**src/rtl/conv_pkg.sv**
```systemverilog
// conv_pkg: shared pixel width for the convolution pipeline.
package conv_pkg;
    localparam int PIXEL_W = 8;
endpackage

```
**src/rtl/conv_win_3x3.sv**
```systemverilog
// conv_win_3x3: builds 3x3 windows from a stream of 3-pixel columns.
// Two column registers (L, C) plus the incoming column form each window.
// Each line ends with a FLUSH cycle that emits the final window, padded on the right.
// Optional build macro CONV_WIN_BORDER_REPLICATE_EN: when defined, border
// columns replicate the edge column. Otherwise (default) they are zero.
module conv_win_3x3 (
    input  logic                             clk,
    input  logic                             arst_n,
    input  logic                             in_vld_i,
    output logic                             in_rdy_o,
    input  logic [3*conv_pkg::PIXEL_W-1:0]   col_i,
    input  logic                             sof_i,
    input  logic                             eol_i,
    output logic                             out_vld_o,
    input  logic                             out_rdy_i,
    output logic [9*conv_pkg::PIXEL_W-1:0]   win_o,
    output logic                             out_sof_o,
    output logic                             out_eol_o
);
    localparam int P = conv_pkg::PIXEL_W;

`ifdef CONV_WIN_BORDER_REPLICATE_EN
    localparam logic [3*P-1:0] PAD_MASK = '1;
`else
    localparam logic [3*P-1:0] PAD_MASK = '0;
`endif

    typedef enum logic [1:0] {
        IDLE  = 2'd0,
        RUN   = 2'd1,
        FLUSH = 2'd2
    } state_t;

    state_t             state_q, state_d;
    logic [3*P-1:0]     l_col_q, l_col_d;
    logic [3*P-1:0]     c_col_q, c_col_d;
    logic [9*P-1:0]     win_q, win_d;
    logic               out_vld_q, out_vld_d;
    logic               out_sof_q, out_sof_d;
    logic               out_eol_q, out_eol_d;
    logic               pend_sof_q, pend_sof_d;
    logic               advance;
    logic               accept;

    // Border column: the edge column itself, or all zeros.
    function automatic logic [3*P-1:0] pad(input logic [3*P-1:0] col);
        pad = col & PAD_MASK;
    endfunction

    // Place three columns side by side; element index is row*3+col, col 0 on the left.
    function automatic logic [9*P-1:0] make_win(input logic [3*P-1:0] l,
                                                input logic [3*P-1:0] c,
                                                input logic [3*P-1:0] r);
        make_win = '0;
        for (int row = 0; row < 3; row++) begin
            make_win[(row*3+0)*P +: P] = l[row*P +: P];
            make_win[(row*3+1)*P +: P] = c[row*P +: P];
            make_win[(row*3+2)*P +: P] = r[row*P +: P];
        end
    endfunction

    assign advance   = !out_vld_q || out_rdy_i;
    assign in_rdy_o  = advance && (state_q != FLUSH);
    assign accept    = in_vld_i && in_rdy_o;
    assign out_vld_o = out_vld_q;
    assign win_o     = win_q;
    assign out_sof_o = out_sof_q;
    assign out_eol_o = out_eol_q;

    // Next-state, column shift and output-window selection.
    always_comb begin
        state_d    = state_q;
        l_col_d    = l_col_q;
        c_col_d    = c_col_q;
        win_d      = win_q;
        pend_sof_d = pend_sof_q;
        out_vld_d  = out_vld_q && !out_rdy_i;
        out_sof_d  = out_sof_q;
        out_eol_d  = out_eol_q;
        case (state_q)
            IDLE: begin
                if (accept) begin
                    c_col_d    = col_i;
                    l_col_d    = pad(col_i);
                    pend_sof_d = sof_i;
                    state_d    = eol_i ? FLUSH : RUN;
                end
            end
            RUN: begin
                if (accept) begin
                    if (sof_i) begin
                        // A mid-line sof restarts the line and drops the old columns.
                        c_col_d    = col_i;
                        l_col_d    = pad(col_i);
                        pend_sof_d = 1'b1;
                    end else begin
                        win_d      = make_win(l_col_q, c_col_q, col_i);
                        l_col_d    = c_col_q;
                        c_col_d    = col_i;
                        out_vld_d  = 1'b1;
                        out_sof_d  = pend_sof_q;
                        out_eol_d  = 1'b0;
                        pend_sof_d = 1'b0;
                    end
                    state_d = eol_i ? FLUSH : RUN;
                end
            end
            FLUSH: begin
                if (advance) begin
                    win_d      = make_win(l_col_q, c_col_q, pad(c_col_q));
                    out_vld_d  = 1'b1;
                    out_eol_d  = 1'b1;
                    out_sof_d  = pend_sof_q;
                    pend_sof_d = 1'b0;
                    state_d    = IDLE;
                end
            end
            default: state_d = IDLE;
        endcase
    end

    // State, column and output registers, cleared asynchronously by arst_n.
    always_ff @(posedge clk or negedge arst_n) begin
        if (!arst_n) begin
            state_q    <= IDLE;
            l_col_q    <= '0;
            c_col_q    <= '0;
            win_q      <= '0;
            out_vld_q  <= 1'b0;
            out_sof_q  <= 1'b0;
            out_eol_q  <= 1'b0;
            pend_sof_q <= 1'b0;
        end else begin
            state_q    <= state_d;
            l_col_q    <= l_col_d;
            c_col_q    <= c_col_d;
            win_q      <= win_d;
            out_vld_q  <= out_vld_d;
            out_sof_q  <= out_sof_d;
            out_eol_q  <= out_eol_d;
            pend_sof_q <= pend_sof_d;
        end
    end
endmodule

```
**config.mk**
```make
export PLATFORM = asap7
export DESIGN_NAME = conv_win_3x3
export DESIGN_NICKNAME = d
export VERILOG_FILES = /design/src/rtl/conv_pkg.sv /design/src/rtl/conv_win_3x3.sv
export SDC_FILE = /design/constraint.sdc
export NUM_CORES = 1
export LEC_CHECK = 0
export BUFFER_PORTS_ARGS = -buffer_cell BUFx4_ASAP7_75t_R
export CORE_ASPECT_RATIO = 0.8
export CORE_MARGIN = 2
export CORE_UTILIZATION = 50
export CORNER = WC
export DETAILED_ROUTE_END_ITERATION = 12
export GPL_TIMING_DRIVEN = 0
export HOLD_SLACK_MARGIN = 2.0
export PLACE_DENSITY = 0.72
export SKIP_CTS_REPAIR_TIMING = 1
export SLEW_MARGIN = 10
export SYNTH_ARGS = -nofsm -noshare
export SYNTH_HDL_FRONTEND = slang
export SYNTH_SLANG_ARGS = --single-unit
export TNS_END_PERCENT = 5
```
**constraint.sdc**
```tcl
# times in ps, capacitances in fF
create_clock -name clk -period 400 [get_ports clk]
set_clock_uncertainty 10 [all_clocks]
set_input_delay 40 -clock clk [delete_from_list [all_inputs] [get_ports clk]]
set_output_delay 40 -clock clk [all_outputs]
set_load 0.5 [all_outputs]
```
==> metrics.md, run 1 <==
| Metric | Value |
|---|---|
| Sequential Power Share | 0.345 |
| Num ports | 106 |
| Vias in the first global route | 7324 |
| CTS buffer count | 17 |
| Pre-CTS setup slack | -8.07 ps |
| WL M2 | 987 um |
| Worst Path Required | 350 ps |
| Pin count of the biggest net entering global routing | 52 |
| Pleak | 1330 nW |
| Area grow syn2layout | 30.3% |
| Clock latency on the worst-skew pair | 122 ps |
| Synth Register Bits | 126 |
| Ant. Diodes | 0 |
| Critical R2R Launch | out_vld_o |
| FF+latch area | 47.8 um^2 |
| Failing checks | negative setup slack |
| Final setup vio count | 1 |
| Pwr per Cell Area | 10400 nW/um^2 |
| Reg clk slew, reported paths | 21 ps |
| Htree depth | 4 |
| PortBufs | 105 |
| Final worst setup slack | -38.3 ps |
| Minimum clock period | 438 ps |
| Slew margin rel. | 0.713 |
| Clock root buffer | BUFx4 |
| CP Max Fanout | 10 |
| Remaining Overflow, GRT | 0 |
| DR WL M4 | 537 um |
| Cell Area, Synth | 105 um^2 |
| Internal Pwr Total | 0.000963 W |
| M3 wire length | 1.31 mm |
| Initial Utilization | 0.513 |
| Final core utilization | 0.668 |
| Placed Cells | 1050 |
| Post-Syn Area per Cell | 0.145 um^2 |
| Peak supply drop | 4.07 mV |
| First-pass GRT wire length | 4.17 mm |
| Synthesized netlist cell count | 724 |
| Final period util | 1.10 |
| Vias per inst | 7.72 |
| Fraction of layout cells with a size suffix above 1 | 0.327 |
| Status | finished, violations left |
| Routed vias | 8923 |
| Detail Placement HPWL | 2.04 mm |
| Remaining antenna violation count after routing | 0 |
| Rows | 47 |
| Fin nets | 1082 |
| DR iter-0 viols | 308 |
| Full die area | 343 um^2 |
| Post-route DRC | 0 |
| CP startpoint kind | flip-flop |
| Max Clk Rate | 2280 MHz |
| Final non-filler cell total | 1156 |
| Worst Hold Class | input port to flip-flop |
| Gpl congestion | 0.576 |
| Clk sinks | 126 |
| Max Cap Viol | 0 |
| Final Hold Vio Count | 0 |
| Worst Hold Launch | col_i[16] |
| Crit path launch | out_vld_o |
| CTS max path bufs | 2 |
| Die Y | 17.0 um |
| Area occupied by multi-input gates | 44.7 um^2 |
| Most frequent cells in the layout | BUFx2 (127), DFFASRHQNx1 (126), TIEHIx1 (126), INVx1 (125), BUFx4 (104) |
| Post-synthesis async set-or-reset flop share | 1.00 |
| Pre-Repair DR Iteration Count | 4 |
| Worst slew pin tran | 91.7 ps |
| Sw Pwr | 0.000463 W |
| GRT Util Overall | 0.0965 |
| Clock power share | 0.213 |
| Commonest non-fill, non-tap cell in the layout | BUFx2 |
| YS warnings | 1 |
| CP arrival | 388 ps |
| CP Class | flip-flop to output pin |
| Number of library cell types mapped by synthesis | 28 |
| Drt wl/cell | 2.51 um |
| Die W | 20.2 um |
| RSZ-0062 raised after global routing | true |
| Sw Ratio | 0.324 |
| CP endpoint kind | output pin |
| Top Metal Used | M5 |
| Core Area | 205 um^2 |
| Total Wirelength | 2.90 mm |
| Gate power share | 0.442 |
| Main flop type after synthesis | DFFASRHQNx1 |
| Register area share after synthesis | 0.455 |
| Final Slew Violations | 0 |
| Fillers | 1118 |
| TritonCTS clock tree | built |
[final timing paths]
path	slack [ps]	cells past startpoint	to
max	-38	5	in_rdy_o
min	8	4	c_col_q[16]
max in group asynchronous	218	7	win_o[40]
min in group asynchronous	34	6	win_o[33]
max reg2reg	3	5	pend_sof_q
min reg2reg	73	1	out_eol_o
[worst max-delay path, stage by stage, from the launching register on]
cell	delay, ps
DFFASRHQNx1	112
NOR2x1	41
BUFx6f	37
BUFx6f	31
NOR2x2	18
BUFx6f	26
[power by group through the flow]
| stage | Sequential (W) | Clock [W] | Combinational (W) |
|---|---|---|---|
| after global routing | 0.000498 | 0.000316 | 0.000664 |
| after floorplan | 0.000488 | 0 | 0.000375 |
| after detailed placement | 0.000495 | 0 | 0.000607 |
| after CTS | 0.000492 | 0.000305 | 0.000608 |
| after global placement | 0.000495 | 0 | 0.000599 |
| final | 0.000492 | 0.000304 | 0.000631 |
[Yosys cell counts, drive strengths merged, types with 2 or more instances]
master | number | area share
OR2 | 2 | 0.0017
OR3 | 2 | 0.0017
AO31 | 2 | 0.0044
OR4 | 98 | 0.095
AND2 | 28 | 0.024
OA211 | 2 | 0.0022
AO22 | 24 | 0.031
NAND2 | 52 | 0.044
BUF | 86 | 0.069
INV | 126 | 0.053
DFFASRHQN | 126 | 0.45
AO21 | 24 | 0.020
AND4 | 49 | 0.048
AOI221 | 23 | 0.045
AO221 | 72 | 0.10
NOR2 | 3 | 0.0025
[state kept, by name (all words and copies together), names as in the netlist]
signal and flops:
win_o 72, c_col_q 24, l_col_q 24, state_q 2, out_eol_o 1, out_sof_o 1, out_vld_o 1, pend_sof_q 1
[per-layer routing]
layer / vias up / global-route usage
M1: 3164 / -
M2: 4807 / 0.241
M3: 872 / 0.171
M4: 80 / 0.0467
M5: 0 / 0.0165
M6: 0 / 0
M7: - / 0
[per-stage QoR]
step                      instance area (um^2)  total power, W  hold WS [ps]  setup TNS (ps)
final                                      137         0.00143          7.85           -38.3
after global routing                       137         0.00148          1.14            -149
after CTS                                  130         0.00141         -95.4            -532
after detailed placement                   125         0.00110          41.7            -134
after global placement                     124         0.00109          72.4            -166
after floorplan                            111        0.000862          1.75               0
[area by class of cell]
type,instances,share of cell area
well taps,94,0.0200
repair buffers,184,0.127
tie cells,126,0.0403
flip-flops and latches,126,0.349
clock inverters,4,0.00224
multi-input cells,385,0.326
inverters,126,0.0405
clock buffers,25,0.0345
plain buffers,86,0.0603
[cells by family after synthesis]
| kind of cell | after synthesis | synth area share |
|---|---|---|
| simple gates | 235 | 0.218 |
| buf+inv | 212 | 0.122 |
| compound gates | 150 | 0.206 |
| flops | 126 | 0.455 |
| other cells | 1 | 0.000416 |
No activity file was read; power rests on OpenSTA's default activity.
==> run 2, diff against run 1 <==
Settings changed: PLACE_DENSITY 0.72 to not set, PLACE_DENSITY_LB_ADDON set to 0.08.
==> run 2 against run 1 <==
The run still ends with negative setup slack unresolved. Critical path type unchanged. Sequential share of layout area fell by 0.089 points. Die area did not move. Worst hold slack improved by 1.7 ps. Final area rose by 0.26%. Via count rose by 1.8%. Register-to-register slack got worse by 44 ps. Highest routed layer is now M6. Clock power rose by 3%. Critical path depth rose by 2. Flip-flop and latch count did not move. Largest power group unchanged. Clock-buffer cell count fell by 3. Sequential power barely moved. Utilization rose by 0.17 points.
==> metrics.md, run 2 (synthesized netlist as in run 1, its figures left out) <==
| Metric | Value |
|---|---|
| Max Clk Rate | 2260 MHz (was 2280 MHz) |
| Top Metal Used | M6 (was M5) |
| Max Cap Viol | 0 (unchanged) |
| DR WL M4 | 476 um (was 537 um) |
| Num ports | 106 (unchanged) |
| Pre-CTS setup slack | -8.63 ps (was -8.07 ps) |
| Slew margin rel. | 0.651 (was 0.713) |
| Most frequent cells in the layout | DFFASRHQNx1 (126), TIEHIx1 (126), INVx1 (125), BUFx2 (112), BUFx4 (104) (was BUFx2 (127), DFFASRHQNx1 (126), TIEHIx1 (126), INVx1 (125), BUFx4 (104)) |
| Total Wirelength | 2.93 mm (was 2.90 mm) |
| CP endpoint kind | output pin (unchanged) |
| Reg clk slew, reported paths | 23 ps (was 21 ps) |
| Full die area | 343 um^2 (unchanged) |
| CP Class | flip-flop to output pin (unchanged) |
| Die Y | 17.0 um (unchanged) |
| Final Hold Vio Count | 0 (unchanged) |
| Vias in the first global route | 7363 (was 7324) |
| CP Max Fanout | 7 (was 10) |
| Hold WS | 9.55 ps (was 7.85 ps) |
| Max reg flops | 72 (unchanged) |
| Clk sinks | 126 (unchanged) |
| Pre-Repair DR Iteration Count | 4 (unchanged) |
| Ant. Diodes | 0 (unchanged) |
| GRT Util Overall | 0.0977 (was 0.0965) |
| Final core utilization | 0.670 (was 0.668) |
| Core Area | 205 um^2 (unchanged) |
| Detail Placement HPWL | 2.05 mm (was 2.04 mm) |
| Fin nets | 1081 (was 1082) |
| PortBufs | 105 (unchanged) |
| CTS max path bufs | 2 (unchanged) |
| Die W | 20.2 um (unchanged) |
| WL M2 | 1.05 mm (was 987 um) |
| Vias per inst | 7.85 (was 7.72) |
| Final Slew Violations | 0 (unchanged) |
| Routed vias | 9085 (was 8923) |
| Status | finished, violations left (unchanged) |
| Remaining Overflow, GRT | 0 (unchanged) |
| Clock root buffer | BUFx4 (unchanged) |
| M3 wire length | 1.32 mm (was 1.31 mm) |
| Worst Hold Class | input port to flip-flop (unchanged) |
| Final period util | 1.11 (was 1.10) |
| CP cell instances | BUFx6f -> INVx3 -> BUFx6f -> BUFx12f -> AND2x4 -> NOR2x2 -> BUFx6f (was NOR2x1 -> BUFx6f -> BUFx6f -> NOR2x2 -> BUFx6f) |
| Initial Utilization | 0.513 (unchanged) |
| Gpl congestion | 0.586 (was 0.576) |
| Placed Cells | 1050 (unchanged) |
| CP arrival | 393 ps (was 388 ps) |
| Remaining antenna violation count after routing | 0 (unchanged) |
| RSZ-0062 raised after global routing | true (unchanged) |
| Fillers | 1117 (was 1118) |
| Pin count of the biggest net entering global routing | 49 (was 52) |
| Peak supply drop | 5.26 mV (was 4.07 mV) |
| Pwr per Cell Area | 10500 nW/um^2 (was 10400 nW/um^2) |
| CP peak stage delay | 93 ps (was 112 ps) |
| Worst slew pin tran | 112 ps (was 91.7 ps) |
| TritonCTS clock tree | built (unchanged) |
| Clock latency on the worst-skew pair | 128 ps (was 122 ps) |
| Post-route DRC | 0 (unchanged) |
| CTS buffer count | 17 (unchanged) |
| Worst Path Required | 350 ps (about the same) |
| CP startpoint kind | flip-flop (unchanged) |
| First-pass GRT wire length | 4.22 mm (was 4.17 mm) |
| Rows | 47 (unchanged) |
| Cell mode on critical path | BUFx6f (unchanged) |
| DR iter-0 viols | 296 (was 308) |
| Final setup vio count | 52 (was 1) |
| Minimum clock period | 443 ps (was 438 ps) |
| Max stage delay cell, worst path | DFFASRHQNx1 (unchanged) |
| TNS Setup | -971 ps (was -38.3 ps) |
| Area grow syn2layout | 30.6% (was 30.3%) |
| Drt wl/cell | 2.53 um (was 2.51 um) |
| Pleak | 1350 nW (was 1330 nW) |
| Final non-filler cell total | 1158 (was 1156) |
| Final worst setup slack | -43.3 ps (was -38.3 ps) |
| Failing checks | negative setup slack (unchanged) |
| Htree depth | 4 (unchanged) |
| Fraction of layout cells with a size suffix above 1 | 0.327 (about the same) |
-- run 2: changes by cell type in the layout (fill, tap and decap cells not counted), moves of 2 or more --
cell,delta
INVx3,-2
BUFx8,-2
INVx6,+2
INVx4,+5
BUFx2,-15
BUFx4f,+3
BUFx3,+10
-- run 2: worst paths after layout --
kind | slack [ps] | cells after the start | end | start
setup / recovery | -43 | 7 | in_rdy_o | state_q[1]
hold / removal | 10 | 4 | win_o[65] | col_i[17]
setup reg to reg | -42 | 8 | win_o[57] | state_q[1]
hold reg to reg | 74 | 1 | out_eol_o | out_eol_o
max in group asynchronous | 226 | 7 | win_o[2] | arst_n
min in group asynchronous | 27 | 6 | win_o[53] | arst_n
-- run 2: layout make-up --
cell class	instances	area, um^2	area share
clock inverter	10	0.933	0.00680
sequential	126	47.8	0.348
clock buffer	22	4.30	0.0313
multi-input combinational	385	44.6	0.325
tie	126	5.51	0.0402
inverter	126	5.54	0.0404
buffer	86	8.68	0.0632
timing repair buffer	183	17.2	0.125
tap	94	2.74	0.0200
-- run 2: worst max-delay path: cells and delay by family, from the launching register on --
| family | cells | cell delay [ps] |
|---|---|---|
| flip-flops | 1 | 93 |
| buffers and inverters | 5 | 128 |
| AND/OR/NAND/NOR | 2 | 45 |
-- run 2: through the flow --
stage	total power [W]	instance area (um^2)
CTS	0.00142	130
global placement	0.00110	124
finish	0.00144	137
global route	0.00149	137
floorplan	0.000862	111
detailed placement	0.00110	125
-- run 2: power breakdown --
| part | total [W] | internal (W) | switching (W) |
|---|---|---|---|
| sequential | 0.000491 | 0.000423 | 0.0000677 |
| clock | 0.000313 | 0.000185 | 0.000128 |
| combinational | 0.000634 | 0.000349 | 0.000285 |
| total | 0.00144 | 0.000956 | 0.000480 |
-- run 2: per-layer routing --
layer,GRT usage,up-vias
M7,0,-
M6,0,0
M5,0.0198,2
M4,0.0453,95
M3,0.175,900
M2,0.240,4923
M1,-,3165
==> run 3, diff against run 2 <==
Settings changed: CORE_UTILIZATION 50 to 27.
==> run 3 against run 2 <==
The flow still finishes with violations (negative setup slack). Global-route usage shrank 2.5 points. Wire length grew 18%. Clock power grew 31%. Sequential share of layout area shrank 0.79 points. Critical path depth is the same. Power grew 7.6%. Via count shrank 2.6%. Utilization shrank 30 points. Worst hold slack lost 0.88 ps. Fmax grew 2.7%. Cell count grew 2.2%. First-iteration DRC count shrank 33%.
==> metrics.md, run 3 (synthesized netlist as in run 1, its figures left out) <==
| Metric | Value |
|---|---|
| Status | finished, violations left (unchanged) |
| Failing checks | negative setup slack (unchanged) |
| CP Max Fanout | 6 (was 7) |
| Most frequent cells in the layout | DFFASRHQNx1 (126), TIEHIx1 (126), INVx1 (125), BUFx4 (103), BUFx2 (99) (was DFFASRHQNx1 (126), TIEHIx1 (126), INVx1 (125), BUFx2 (112), BUFx4 (104)) |
| Ant. Diodes | 0 (unchanged) |
| Max Cap Viol | 0 (unchanged) |
| Worst Setup EP | in_rdy_o (unchanged) |
| Worst Hold Class | input port to flip-flop (unchanged) |
| Post-route DRC | 0 (unchanged) |
| Final core utilization | 0.370 (was 0.670) |
| Detail Placement HPWL | 2.44 mm (was 2.05 mm) |
| Pre-Repair DR Iteration Count | 4 (unchanged) |
| Clock latency on the worst-skew pair | 114 ps (was 128 ps) |
| Routed vias | 8853 (was 9085) |
| CP arrival | 382 ps (was 393 ps) |
| Final setup vio count | 1 (was 52) |
| Final worst setup slack | -31.8 ps (was -43.3 ps) |
| Worst path bufs/invs | 5 (unchanged) |
| CTS max path bufs | 2 (unchanged) |
| Vias per inst | 7.48 (was 7.85) |
| Critical R2R Launch | state_q[1] (unchanged) |
| Full die area | 564 um^2 (was 343 um^2) |
| Reg-to-Reg End | l_col_q[0] (was win_o[57]) |
| Pleak | 1420 nW (was 1350 nW) |
| Remaining antenna violation count after routing | 0 (unchanged) |
| Fin nets | 1073 (was 1081) |
| Worst slew pin tran | 148 ps (was 112 ps) |
| CP endpoint kind | output pin (unchanged) |
| Initial Utilization | 0.277 (was 0.513) |
| CP peak stage delay | 91 ps (was 93 ps) |
| Area grow syn2layout | 33.7% (was 30.6%) |
| Setup slack, reg-to-reg | 3 ps (was -42 ps) |
| First-pass GRT wire length | 4.87 mm (was 4.22 mm) |
| Pwr per Cell Area | 11000 nW/um^2 (was 10500 nW/um^2) |
| Htree depth | 4 (unchanged) |
| Worst path top cell family by delay | buffers and inverters (unchanged) |
| Clk sinks | 126 (unchanged) |
| Final period util | 1.08 (was 1.11) |
| Die W | 26.1 um (was 20.2 um) |
| Remaining Overflow, GRT | 0 (unchanged) |
| Drt wl/cell | 2.91 um (was 2.53 um) |
| Minimum clock period | 432 ps (was 443 ps) |
| Final Power | 0.00155 W (was 0.00144 W) |
| CTS buffer count | 17 (unchanged) |
| Num ports | 106 (unchanged) |
| CP cell instances | BUFx6f -> INVx4 -> BUFx6f -> BUFx12f -> AND2x4 -> NOR2x2 -> BUFx6f (was BUFx6f -> INVx3 -> BUFx6f -> BUFx12f -> AND2x4 -> NOR2x2 -> BUFx6f) |
| Max Clk Rate | 2320 MHz (was 2260 MHz) |
| DR iter-0 viols | 198 (was 296) |
| Final Slew Violations | 0 (unchanged) |
| Cell depth of the worst setup path | 7 (unchanged) |
| Reg clk slew, reported paths | 19 ps (was 23 ps) |
| CP Class | flip-flop to output pin (unchanged) |
| Max stage delay cell, worst path | DFFASRHQNx1 (unchanged) |
| Pin count of the biggest net entering global routing | 59 (was 49) |
| Max reg flops | 72 (unchanged) |
| Clock root buffer | BUFx8 (was BUFx4) |
| Worst Path Required | 350 ps (about the same) |
| Slew margin rel. | 0.538 (was 0.651) |
| TritonCTS clock tree | built (unchanged) |
| Core Area | 380 um^2 (was 205 um^2) |
| Die Y | 21.6 um (was 17.0 um) |
| Rows | 64 (was 47) |
| CP startpoint kind | flip-flop (unchanged) |
| Fraction of layout cells with a size suffix above 1 | 0.322 (was 0.327) |
| Final Hold Vio Count | 0 (unchanged) |
| R2R cell count | 6 (was 8) |
| Crit path launch | state_q[1] (unchanged) |
| Cell mode on critical path | BUFx6f (unchanged) |
| Total Wirelength | 3.45 mm (was 2.93 mm) |
| PortBufs | 105 (unchanged) |
| GRT Util Overall | 0.0722 (was 0.0977) |
| RSZ-0062 raised after global routing | true (unchanged) |
| Gpl congestion | 0.536 (was 0.586) |
| Peak supply drop | 3.66 mV (was 5.26 mV) |
| Vias in the first global route | 7475 (was 7363) |
[run 3: changes by cell type in the layout (fill, tap and decap cells not counted), sizes merged]
cell	previous run	this run
BUF	291	281
INV	136	137
[run 3: worst register-to-register path, stage delays in order (launching register included)]
cell	delay (ps)
DFFASRHQNx1	91
BUFx6f	39
BUFx2	35
NAND2x2	32
OR2x2	47
BUFx2	57
AO22x1	51
[run 3: report_power, final]
group	leakage, nW	switching, W	internal, W
sequential	286	0.0000662	0.000424
combinational	987	0.000293	0.000354
clock	145	0.000151	0.000258
total	1420	0.000510	0.00104
[run 3: per-layer routing]
layer | track usage | up-vias | wire, um
M7 | 0 | - | 0
M6 | 0 | 0 | 0
M5 | 0.0149 | 0 | 70
M4 | 0.0301 | 77 | 291
M3 | 0.129 | 473 | 1530
M2 | 0.180 | 5155 | 1560
M1 | - | 3148 | -
[run 3: cell type report]
type / count / area, um^2
Buffer: 86 / 9.64
Clock buffer: 20 / 5.89
Clock inverter: 11 / 1.01
Fill cell: 1923 / 239
Inverter: 126 / 5.55
Multi-Input combinational cell: 385 / 44.7
Sequential cell: 126 / 47.8
Tap cell: 128 / 3.73
Tie cell: 126 / 5.51
Timing Repair Buffer: 175 / 16.7
[run 3: through the flow]
step                std cells  worst slack (ps)  setup TNS [ps]  hold WS (ps)  area (um^2)
floorplan                 849              42.4               0          1.75          111
global placement         1082             -23.7           -1009          74.1          125
detailed placement       1084             -22.9           -1037          35.8          126
CTS                      1115              -143           -1676         -84.9          133
global route             1183             -45.3            -146          4.30          140
finish                   1183             -31.8           -31.8          8.67          140
[run 3: how the worst min path moves through the flow]
stage                    from         end  slack, ps  cells past startpoint
finish                  sof_i  pend_sof_q          9                      4
detailed placement     arst_n   win_o[53]         36                      1
global placement    out_eol_o   out_eol_o         74                      1
CTS                    arst_n   win_o[53]        -85                      1
floorplan              arst_n  c_col_q[0]          2                      0
global route            sof_i  pend_sof_q          4                      4
